<file path="src/rtl/p20_pkg.sv">
// Shared definitions for the cactus obstacle spawner: FSM encoding, cactus types, defaults.
package p20_pkg;

    typedef enum logic [1:0] {
        ST_LOAD  = 2'd0,
        ST_COUNT = 2'd1,
        ST_STALL = 2'd2
    } state_t;

    localparam logic [1:0] OBS_SMALL  = 2'd0;
    localparam logic [1:0] OBS_TALL   = 2'd1;
    localparam logic [1:0] OBS_DOUBLE = 2'd2;
    localparam logic [1:0] OBS_TRIPLE = 2'd3;

    localparam int unsigned SPAWN_X_DEF = 640;
    localparam int unsigned GAP_W       = 6;

endpackage

</file>
<file path="src/rtl/p20_obstacle_slot.sv">
// One scrolling obstacle slot: spawn load, per-tick leftward move, clear once off-screen.
module p20_obstacle_slot
    import p20_pkg::*;
#(
    parameter int unsigned XW      = 10,
    parameter int unsigned SPAWN_X = SPAWN_X_DEF
) (
    input  logic          clk,
    input  logic          sys_rst,
    input  logic          tick,
    input  logic          spawn,
    input  logic [1:0]    spawn_type,
    input  logic [2:0]    speed,
    output logic          valid,
    output logic [XW-1:0] x,
    output logic [1:0]    obs_type
);

    logic [XW-1:0] step_c;
    assign step_c = XW'(speed);

    // A slot reaching x==0 stays visible for one tick; it clears once speed exceeds x.
    always_ff @(posedge clk) begin
        if (sys_rst) begin
            valid    <= 1'b0;
            x        <= '0;
            obs_type <= OBS_SMALL;
        end else if (tick) begin
            if (spawn) begin
                valid    <= 1'b1;
                x        <= XW'(SPAWN_X);
                obs_type <= spawn_type;
            end else if (valid) begin
                if (x >= step_c) begin
                    x <= x - step_c;
                end else begin
                    valid <= 1'b0;
                    x     <= '0;
                end
            end
        end
    end

endmodule

</file>
<file path="src/rtl/p20_obstacle_spawner.sv">
// Cactus spawner: draws gaps/types from the LFSR, stalls when all slots are busy, drives the slots.
module p20_obstacle_spawner
    import p20_pkg::*;
#(
    parameter int unsigned NUM_SLOTS = 2,
    parameter int unsigned XW        = 10,
    parameter int unsigned SPAWN_X   = SPAWN_X_DEF,
    parameter int unsigned MIN_GAP   = 8
) (
    input  logic                    clk,
    input  logic                    sys_rst,
    input  logic                    frame_tick,
    input  logic                    game_run,
    input  logic [2:0]              speed,
    input  logic [4:0]              rng_val,
    output logic                    rng_step,
    output logic                    spawn_pulse,
    output logic [NUM_SLOTS-1:0]    obs_valid,
    output logic [NUM_SLOTS*XW-1:0] obs_x,
    output logic [2*NUM_SLOTS-1:0]  obs_type
);

    state_t             state;
    logic [GAP_W-1:0]   gap_cnt;
    logic               tick_c;
    logic               free_any_c;
    logic               do_spawn_c;
    logic [NUM_SLOTS-1:0] spawn_sel_c;

    assign tick_c = frame_tick & game_run;

    // Lowest-index free slot, taken from the valid flags before this tick's move.
    always_comb begin
        spawn_sel_c = '0;
        free_any_c  = 1'b0;
        for (int i = 0; i < int'(NUM_SLOTS); i++) begin
            if (!obs_valid[i] && !free_any_c) begin
                spawn_sel_c[i] = 1'b1;
                free_any_c     = 1'b1;
            end
        end
    end

    assign do_spawn_c = tick_c && free_any_c &&
                        ((state == ST_COUNT && gap_cnt <= GAP_W'(1)) || state == ST_STALL);

    always_ff @(posedge clk) begin
        if (sys_rst) begin
            state       <= ST_LOAD;
            gap_cnt     <= '0;
            rng_step    <= 1'b0;
            spawn_pulse <= 1'b0;
        end else begin
            rng_step    <= 1'b0;
            spawn_pulse <= 1'b0;
            case (state)
                ST_LOAD: begin
                    gap_cnt  <= GAP_W'(MIN_GAP) + GAP_W'(rng_val);
                    rng_step <= 1'b1;
                    state    <= ST_COUNT;
                end
                ST_COUNT: begin
                    if (tick_c) begin
                        if (gap_cnt > GAP_W'(1)) begin
                            gap_cnt <= gap_cnt - GAP_W'(1);
                        end else if (do_spawn_c) begin
                            spawn_pulse <= 1'b1;
                            state       <= ST_LOAD;
                        end else begin
                            state <= ST_STALL;
                        end
                    end
                end
                ST_STALL: begin
                    if (do_spawn_c) begin
                        spawn_pulse <= 1'b1;
                        state       <= ST_LOAD;
                    end
                end
                default: state <= ST_LOAD;
            endcase
        end
    end

    for (genvar i = 0; i < int'(NUM_SLOTS); i++) begin : g_slot
        p20_obstacle_slot #(
            .XW      (XW),
            .SPAWN_X (SPAWN_X)
        ) u_slot (
            .clk        (clk),
            .sys_rst    (sys_rst),
            .tick       (tick_c),
            .spawn      (do_spawn_c && spawn_sel_c[i]),
            .spawn_type (rng_val[1:0]),
            .speed      (speed),
            .valid      (obs_valid[i]),
            .x          (obs_x[i*XW +: XW]),
            .obs_type   (obs_type[2*i +: 2])
        );
    end

endmodule

</file>
<file path="config.mk">
export PLATFORM = ihp-sg13g2
export DESIGN_NAME = p20_obstacle_spawner
export DESIGN_NICKNAME = d
export VERILOG_FILES = /design/src/rtl/p20_pkg.sv /design/src/rtl/p20_obstacle_slot.sv /design/src/rtl/p20_obstacle_spawner.sv
export SDC_FILE = /design/constraint.sdc
export NUM_CORES = 1
export LEC_CHECK = 0
export BUFFER_PORTS_ARGS = -buffer_cell sg13g2_buf_2
export CAP_MARGIN = 20
export CORE_ASPECT_RATIO = 0.6
export CORE_MARGIN = 17
export CORE_UTILIZATION = 50
export DETAILED_ROUTE_END_ITERATION = 8
export HOLD_SLACK_MARGIN = 0.06
export PLACE_DENSITY = 0.82
export REMOVE_ABC_BUFFERS = 1
export SLEW_MARGIN = 10
export SYNTH_ARGS = -nofsm -noshare
export SYNTH_HDL_FRONTEND = slang
export SYNTH_SLANG_ARGS = --single-unit
</file>
<file path="constraint.sdc">
create_clock -name clk -period 2.4 [get_ports clk]
set_input_delay 0.36 -clock clk [delete_from_list [all_inputs] [get_ports clk]]
set_output_delay 0.36 -clock clk [all_outputs]
set_load 0.005 [all_outputs]
</file>
==> impl_metrics.tcl, run 1 <==
set metrics [dict create \
    clk_pin_slew_ps 40 \
    drv_slew 0 \
    worstMarginPinSlew_ps 312 \
    synthTopCellsByArea "dfrbpq_1 48%, nor2_1 5.8%, a21oi_1 5.7%" \
    cts_buffers 9 \
    place_hpwl_um 5520 \
    ctsResizeCount 0 \
    num_antenna_cells 0 \
    mostFrequentLayoutCell "buf_2" \
    yosysSeqAreaShare_pct 48.4 \
    maxSlewHeadroom_pct 87.6 \
    fp.dieW_um 144 \
    finalHoldViolCount 0 \
    synthCells 230 \
    clock.fmax_mhz 654 \
    whs_ps 296 \
    clkPwrFrac_pct 22.6 \
    worst-endpoint-required_ps 2490 \
    reg2reg_depth 6 \
    rr_startpoint "gap_cnt[1]$_SDFFE_PP0P_" \
    core_area_mm2 0.00665 \
    setup_tns_ps 0 \
    regToRegSetupSlack_ps 870 \
    fin_total_pwr_w 0.00128 \
    cts_tree "built" \
    multi_input_area_mm2 0.00175 \
    clockRootBuffer "buf_4" \
    ant_nets 0 \
    grt-ovfl-total 0 \
    clock_path_buffers 2 \
    synth_top_area_share_pct 48.4 \
    drive_above_1_share_pct 16.9 \
    ioPinCount 40 \
    p_per_area_mw_per_mm2 293 \
    fillers 381 \
    fin_crit_ps 1530 \
    avgViaCountPerCell 5.73 \
    status "finished, final reports clean" \
    rsz0062_at_grt "no" \
    leakage_nw 155 \
    drv_fanout 0 \
    start_kind "flop" \
    ir_drop_v 0.00412 \
    synth_top_cell_by_area "dfrbpq_1" \
    netSwitchingFraction_pct 19.0 \
    p_int_w 0.00104 \
    hp-class "input port to flop" \
    grt_antenna_before_repair 0 \
    post-route-drc-count 0 \
    seqPwrFrac_pct 66.6 \
    synthToLayoutAreaGrowth_pct 19.8 \
    nWellTaps 0 \
    dieArea_mm2 0.0144 \
    critPathArrivalTime_ps 1620 \
    p_switching_w 0.000243 \
    cts_sinks 36 \
    synth_seq_cells 36 \
    skew_ps 4.74 \
    vias 1792 \
    fp.dieH_um 100 \
    period_share_pct 63.7 \
    avgSynthCellArea_um2 15.8 \
    global_route.usage.total_pct 7.14 \
    regArea_mm2 0.00176 \
    layout_setup_ws_ps 870 \
    cts_setup_buffers 0 \
    gp_congestion 0.480 \
    crit_type "flop to flop" \
    grt_pass1_vias 1830 \
    cts_hold_buf 0 \
    first_iter_violations 160 \
    ys_warn_count 1 \
    critPathCaptureType "flop" \
    io_buffers 39 \
    layout_common_cells "39 x buf_2, 36 x dfrbpq_1, 36 x tiehi" \
    place_ws_ps 902 \
    reg2reg_to "g_slot[1].u_slot.x[8]$_SDFFE_PP0P_" \
    synth.distinct_cells 31 \
    finalSetupViolations 0 \
    start_util_pct 54.8 \
    rows 16 \
    wl_um 7020 \
    nets 323 \
    cts.htree.levels 3 \
    grt_pass1_wl_um 11400 \
    grt_max_degree 9 \
    p_comb_share_pct 10.8 \
    hp-start "sys_rst" \
    min_path_cells 2 \
    min_to "g_slot[1].u_slot.valid$_SDFFE_PP0P_" \
    clkLatencyLatePin_ps 220 \
    post_drt_wl_per_cell_um 22.4 \
    synth_area_mm2 0.00365 \
    crit_path_max_fanout 8 \
    first_pass_iters 4 \
    drv_cap 0 \
]
-- power groups by stage --
stage / Combinational (W) / Clock, W / Sequential, W
final: 0.000138 / 0.000289 / 0.000851
after global routing: 0.000154 / 0.000323 / 0.000853
after CTS: 0.000135 / 0.000294 / 0.000851
after detailed placement: 0.000134 / 0 / 0.000861
after global placement: 0.000131 / 0 / 0.000861
after floorplan: 0.0000938 / 0 / 0.000858
-- metrics by stage --
step	instances	cell area (µm²)	utilization (%)
3_3_place_gp	300	4210	63.4
2_1_floorplan	256	3820	-
4_1_cts	313	4370	65.7
5_1_grt	313	4370	65.7
6_report	313	4370	65.7
3_5_place_dp	300	4210	63.4
-- worst max-delay path by stage --
stage | startpoint | end | cells after the start
finish | gap_cnt[1]$_SDFFE_PP0P_ | g_slot[1].u_slot.x[8]$_SDFFE_PP0P_ | 6
global route | gap_cnt[1]$_SDFFE_PP0P_ | g_slot[0].u_slot.x[3]$_SDFFE_PP0P_ | 6
CTS | gap_cnt[1]$_SDFFE_PP0P_ | g_slot[0].u_slot.x[3]$_SDFFE_PP0P_ | 6
detailed placement | game_run | gap_cnt[3]$_SDFFE_PP0P_ | 8
global placement | speed[0] | g_slot[0].u_slot.x[9]$_SDFFE_PP0P_ | 7
floorplan | gap_cnt[1]$_SDFFE_PP0P_ | g_slot[1].u_slot.obs_type[0]$_SDFFE_PP0P_ | 6
-- per-layer routing --
layer   vias to the layer above  track usage, %  wire, µm
Metal1                      955               -         -
Metal2                      803            18.2      3560
Metal3                       32            11.4      3290
Metal4                        2               0       160
Metal5                        -               0         9
-- cell type report --
class | count | area share [%]
clock buffers | 9 | 2.99
multi-input cells | 176 | 40.2
repair buffers | 44 | 8.94
inverters | 8 | 0.998
clock inverters | 4 | 0.499
tie cells | 36 | 5.99
flip-flops and latches | 36 | 40.4
-- cells in the mapped netlist --
master	number
dfrbpq_1	36
nor2_1	29
a21oi_1	23
nand2_1	18
nor2b_1	11
o21ai_1	11
nand3_1	10
inv_1	8
mux2_1	8
and2_1	7
nand2b_1	7
nand4_1	7
a22oi_1	6
buf_1	6
nor3_1	6
xor2_1	6
or3_1	4
xnor2_1	4
a21o_1	3
a21oi_2	3
buf_2	2
nand3b_1	2
nor3_2	2
nor4_1	2
or2_1	2
or4_1	2
a221oi_1	1
and3_1	1
and4_1	1
buf_4	1
tiehi	1
-- state kept, by name (all words and copies together) (netlist names) --
name	flops
g_slot.u_slot.obs_type	4
g_slot.u_slot.valid	2
g_slot.u_slot.x	20
gap_cnt	6
rng_step	1
spawn_pulse	1
state	2
-- cell families after synthesis --
family	share of synthesized area (%)
compound gates	12.9
xor+xnor	3.98
buf+inv	3.29
flops	48.4
mux	3.98
other cells	0.199
simple gates	27.3
-- critical path, stage by stage (launching register included) --
cell and delay [ps]:
dfrbpq_1 220, nor3_2 130, nand4_1 310, a21oi_2 270, nand4_1 240, xor2_1 150, nor2_1 80
(Power assumes the default switching activity.)
==> run 2: changes to the inputs <==
- ABC_AREA: unset -> 1
- PLACE_DENSITY: 0.82 -> 0.85
- clock period: 2.4 -> 1.3 ns (I/O delays scaled with it)
==> run 2 against run 1 <==
Effect of this change: register-to-register slack got worse by 840 ps; sequential power rose by 120%; critical path type unchanged; non-clock buffer count is 27 higher; critical endpoint unchanged.
==> impl_metrics.tcl, run 2 <==
set metrics [dict create \
    synthCells 254 \
    multi_input_area_mm2 0.00168 \
    vias 1870 \
    largest_register_ffs 20 \
    post-route-drc-count 0 \
    finalHoldViolCount 0 \
    period_share_pct 97.6 \
    wl_um 6970 \
    hp-class "input port to flop" \
    synth_area_mm2 0.00361 \
    regToRegSetupSlack_ps 30 \
    synth_seq_cells 36 \
    crit_end "g_slot[1].u_slot.x[8]$_SDFFE_PP0P_" \
    regArea_mm2 0.00177 \
    mostFrequentLayoutCell "buf_2" \
    clk_pin_slew_ps 40 \
    cts_buffers 9 \
    clock_path_buffers 2 \
    clockRootBuffer "buf_4" \
    maxSlewHeadroom_pct 92.3 \
    avgViaCountPerCell 5.07 \
    drv_fanout 0 \
    crit_type "flop to flop" \
    ys_warn_count 1 \
    grt-ovfl-total 0 \
    top_register "g_slot.u_slot.x" \
    yosysSeqAreaShare_pct 48.8 \
    synth_top_cell_by_area "dfrbpq_1" \
    clock.fmax_mhz 788 \
    critPathCaptureType "flop" \
    drv_cap 0 \
    reg2reg_depth 13 \
    worst-endpoint-required_ps 1400 \
    gp_congestion 0.476 \
    leakage_nw 141 \
    cts_hold_buf 0 \
    biggestRegsByFlops "g_slot.u_slot.x x20, gap_cnt x6, g_slot.u_slot.obs_type x4" \
    ant_nets 0 \
    nets 379 \
    ioPinCount 40 \
    ir_drop_v 0.00949 \
    num_antenna_cells 0 \
    final_cell_area_mm2 0.00467 \
    critPathArrivalTime_ps 1370 \
    worstMarginPinSlew_ps 193 \
    post_drt_wl_per_cell_um 18.9 \
    start_kind "flop" \
    rr_startpoint "state[0]$_SDFFE_PP0P_" \
    clkLatencyLatePin_ps 220 \
    dieArea_mm2 0.0143 \
    cts.htree.levels 3 \
    crit_path_max_fanout 5 \
    finalSetupViolations 0 \
    fin_crit_ps 1270 \
    grt_pass1_wl_um 11000 \
    final_util_pct 70.9 \
    grt_antenna_before_repair 0 \
    skew_ps 3.59 \
    synth_top_area_share_pct 48.8 \
    cts_sinks 36 \
    io_buffers 39 \
    rows 16 \
    placed_cell_area_mm2 0.00434 \
    fp.dieH_um 99.8 \
    synthToLayoutAreaGrowth_pct 29.3 \
    grt_pass1_vias 1883 \
    rsz0062_at_grt "yes" \
    reg2reg_to "g_slot[1].u_slot.x[8]$_SDFFE_PP0P_" \
    first_iter_violations 50 \
    startpoint "state[0]$_SDFFE_PP0P_" \
    status "finished, final reports clean" \
    drive_above_1_share_pct 23.3 \
    yosys_most_used_dff "dfrbpq_1" \
    cts_tree "built" \
    core_area_mm2 0.00659 \
    fillers 336 \
    synthTopCellsByCount "37 x nor2_1, 36 x dfrbpq_1, 32 x inv_1, 32 x nand2_1, 30 x a21oi_1" \
    synth.distinct_cells 25 \
    layout_common_cells "43 x buf_2, 36 x tiehi, 35 x nor2_1" \
    first_pass_iters 4 \
    p_per_area_mw_per_mm2 711 \
    synthTopCellsByArea "dfrbpq_1 49%, a21oi_1 7.5%, nor2_1 7.4%" \
    start_util_pct 54.8 \
    global_route.usage.total_pct 6.98 \
    grt_max_degree 9 \
    fp.dieW_um 144 \
    drv_slew 0 \
    place_hpwl_um 5420 \
    nWellTaps 0 \
    synth_most_common_cell "nor2_1" \
    avgSynthCellArea_um2 14.2 \
]
==> run 2: worst min path at each step <==
stage                       startpoint                                   to  slack, ps  depth (start not counted)
6_report                       sys_rst                state[0]$_SDFFE_PP0P_        120                          2
5_1_grt                        sys_rst                state[0]$_SDFFE_PP0P_        110                          2
4_1_cts                        sys_rst                state[0]$_SDFFE_PP0P_        120                          2
3_5_place_dp   gap_cnt[3]$_SDFFE_PP0P_              gap_cnt[3]$_SDFFE_PP0P_        320                          2
3_3_place_gp   gap_cnt[5]$_SDFFE_PP0P_              gap_cnt[5]$_SDFFE_PP0P_        310                          2
2_1_floorplan                  sys_rst  g_slot[1].u_slot.valid$_SDFFE_PP0P_        250                          1
==> run 2: kinds of logic after synthesis <==
family	after synthesis	synth area share, %
compound gates	53	13.7
xor+xnor	14	5.63
flops	36	48.8
simple gates	111	25.3
buf+inv	39	6.33
other cells	1	0.201
==> run 2: worst max-delay path: stages, from the launching register on <==
cell and delay (ps):
dfrbpq_2 200, inv_4 30, nor2_2 70, nand3_1 110, nand2_1 70, nand2_2 90
inv_2 40, nand3_1 110, nand2_2 100, buf_2 100, nand2b_1 70, nand2_1 50
o21ai_1 50, nor2_1 60
==> run 2: report_power, final <==
part           switching, W  internal (W)
sequential        0.0000972       0.00176
clock              0.000255      0.000262
combinational      0.000549      0.000394
==> run 2: cell type report <==
class                      count  area share (%)
sequential                    36            38.0
multi-input combinational    178            35.9
timing repair buffer          71            12.7
tie                           36            5.59
inverter                      35            4.55
clock buffer                   9            2.80
clock inverter                 4           0.466
==> run 2: what timing repair did <==
item	4_1_cts	5_1_grt
setup endpoints to repair	9	25
pin swaps	1	11
resized for setup	1	26
setup buffers	2	10
==> run 2: per-stage QoR <==
step	instances	setup WS (ps)	hold slack (ps)	total power (W)	TNS, ps
floorplan	285	48.9	248	0.00242	0
global placement	344	11.7	306	0.00267	0
detailed placement	344	-47.1	320	0.00271	-207
CTS	359	8.51	121	0.00324	0
global route	369	-38.8	108	0.00353	-231
finish	369	30.7	125	0.00332	0
==> run 2: routing by layer <==
| metal | GRT usage, % | share of wire [%] | vias up | wire, µm |
|---|---|---|---|---|
| Metal1 | - | - | 1039 | - |
| Metal2 | 16.3 | 52 | 781 | 3620 |
| Metal3 | 12.1 | 45 | 50 | 3160 |
| Metal4 | 0 | 2.6 | 0 | 178 |
| Metal5 | 0 | 0 | - | 0 |
==> run 3: changes to the inputs <==
- CORE_UTILIZATION: 50 -> 35
- MAX_ROUTING_LAYER: unset -> Metal4
- PLACE_DENSITY: 0.85 -> 0.65
==> run 3 against run 2 <==
Effect of this change: non-clock buffer count rose by 7; highest routed layer unchanged; global-route usage up 0.49 points; first-iteration DRC count up 80%; cell area is 1.8% higher; largest cell class unchanged; critical endpoint unchanged; clock power rose by 4%; routed wire length is 5.4% higher.
==> impl_metrics.tcl, run 3 (synthesis gave the netlist of run 2 again) <==
set metrics [dict create \
    post-route-drc-count 0 \
    drv_cap 0 \
    start_util_pct 36.6 \
    cts_tree "built" \
    vias 1895 \
    status "finished, final reports clean" \
    critPathCaptureType "flop" \
    grt_antenna_before_repair 0 \
    nets 386 \
    drv_slew 0 \
    grt_pass1_vias 1960 \
    ioPinCount 40 \
    finalSetupViolations 0 \
    grt_max_degree 9 \
    dieArea_mm2 0.0186 \
    clock_path_buffers 2 \
    largest_register_ffs 20 \
    multi_input_area_mm2 0.00168 \
    top_register "g_slot.u_slot.x" \
    avgViaCountPerCell 5.04 \
    clockRootBuffer "buf_4" \
    leakage_nw 337 \
    place_hpwl_um 5530 \
    fin_crit_ps 1280 \
    post_drt_wl_per_cell_um 19.5 \
    global_route.usage.total_pct 7.47 \
    cts_sinks 36 \
    clkLatencyLatePin_ps 230 \
    critPathArrivalTime_ps 1390 \
    layout_common_cells "43 x buf_2, 36 x nor2_1, 36 x tiehi" \
    start_kind "flop" \
    ant_nets 0 \
    worst-endpoint-required_ps 1410 \
    rsz0062_at_grt "yes" \
    grt_pass1_wl_um 11100 \
    skew_ps 5.74 \
    fp.dieW_um 165 \
    maxSlewHeadroom_pct 91.5 \
    nWellTaps 0 \
    grt-ovfl-total 0 \
    crit_type "flop to flop" \
    biggestRegsByFlops "g_slot.u_slot.x x20, gap_cnt x6, g_slot.u_slot.obs_type x4" \
    clk_pin_slew_ps 40 \
    synthToLayoutAreaGrowth_pct 31.7 \
    fillers 614 \
    final_util_pct 48.2 \
    drv_fanout 0 \
    finalNonFillerCells 376 \
    fp.dieH_um 113 \
    setup_tns_ps 0 \
    place_inst 348 \
    first_pass_iters 4 \
    num_antenna_cells 0 \
    clock.fmax_mhz 782 \
    hp-class "input port to flop" \
    regArea_mm2 0.00177 \
    cts.htree.levels 3 \
    gp_congestion 0.593 \
    first_iter_violations 90 \
    crit_path_max_fanout 5 \
    rows 20 \
    min_path_cells 3 \
    cts_buffers 9 \
    mostFrequentLayoutCell "buf_2" \
    p_per_area_mw_per_mm2 700 \
    wl_um 7340 \
    ir_drop_v 0.00573 \
    worstMarginPinSlew_ps 212 \
    reg2reg_depth 12 \
    core_area_mm2 0.00987 \
    drive_above_1_share_pct 23.7 \
    finalHoldViolCount 0 \
    regToRegSetupSlack_ps 20 \
    io_buffers 39 \
    period_share_pct 98.4 \
]
-- run 3: worst paths after layout --
path                                 from                                   endpoint
setup / recovery  gap_cnt[1]$_SDFFE_PP0P_         g_slot[1].u_slot.x[8]$_SDFFE_PP0P_
hold / removal                 rng_val[1]  g_slot[0].u_slot.obs_type[1]$_SDFFE_PP0P_
setup reg to reg  gap_cnt[1]$_SDFFE_PP0P_         g_slot[1].u_slot.x[8]$_SDFFE_PP0P_
hold reg to reg   gap_cnt[3]$_SDFFE_PP0P_                    gap_cnt[3]$_SDFFE_PP0P_
-- run 3: per-stage QoR --
| stage | hold WS (ps) | setup slack [ps] | instance area, µm² | total power [W] |
|---|---|---|---|---|
| after floorplan | 248 | 48.9 | 3840 | 0.00242 |
| after global placement | 308 | 24.9 | 4370 | 0.00271 |
| after detailed placement | 315 | -55.9 | 4370 | 0.00272 |
| after CTS | 167 | 0.540 | 4530 | 0.00328 |
| after global routing | 160 | -99.8 | 4750 | 0.00353 |
| final | 171 | 21.0 | 4750 | 0.00333 |
-- run 3: cell type report --
class / instances / share of cell area (%)
Timing Repair Buffer: 78 / 14.0
Clock inverter: 4 / 0.458
Sequential cell: 36 / 37.3
Inverter: 35 / 4.54
Multi-Input combinational cell: 178 / 35.4
Clock buffer: 9 / 2.75
Tie cell: 36 / 5.50
-- run 3: metal layers --
layer,wire [µm],track usage [%],part of all wire [%],vias up
Metal1,-,-,-,1055
Metal4,105,0,1.4,0
Metal2,3760,11.7,51,808
Metal3,3470,9.94,47,32
Metal5,0,-,0,-
-- run 3: worst max-delay path: stages, from the launching register on --
cell	delay [ps]
dfrbpq_1	210
nor2_1	100
nand3_1	120
nand2_1	70
nand2_2	70
inv_2	40
nand3_1	110
nand2_2	120
buf_1	90
nand2b_1	70
nand2_1	50
o21ai_1	50
nor2_1	60
-- run 3: report_power, final --
part / switching [W] / internal, W
combinational: 0.000536 / 0.000400
clock: 0.000275 / 0.000263
sequential: 0.0000938 / 0.00176
total: 0.000905 / 0.00242
-- run 3: repair_timing --
action | in CTS | in global routing
pin swaps | 0 | 16
endpoints found under the setup margin | 12 | 23
setup buffers | 0 | 15
resized for setup | 2 | 29
hold buffers | 0 | 0
gates cloned | 0 | 0
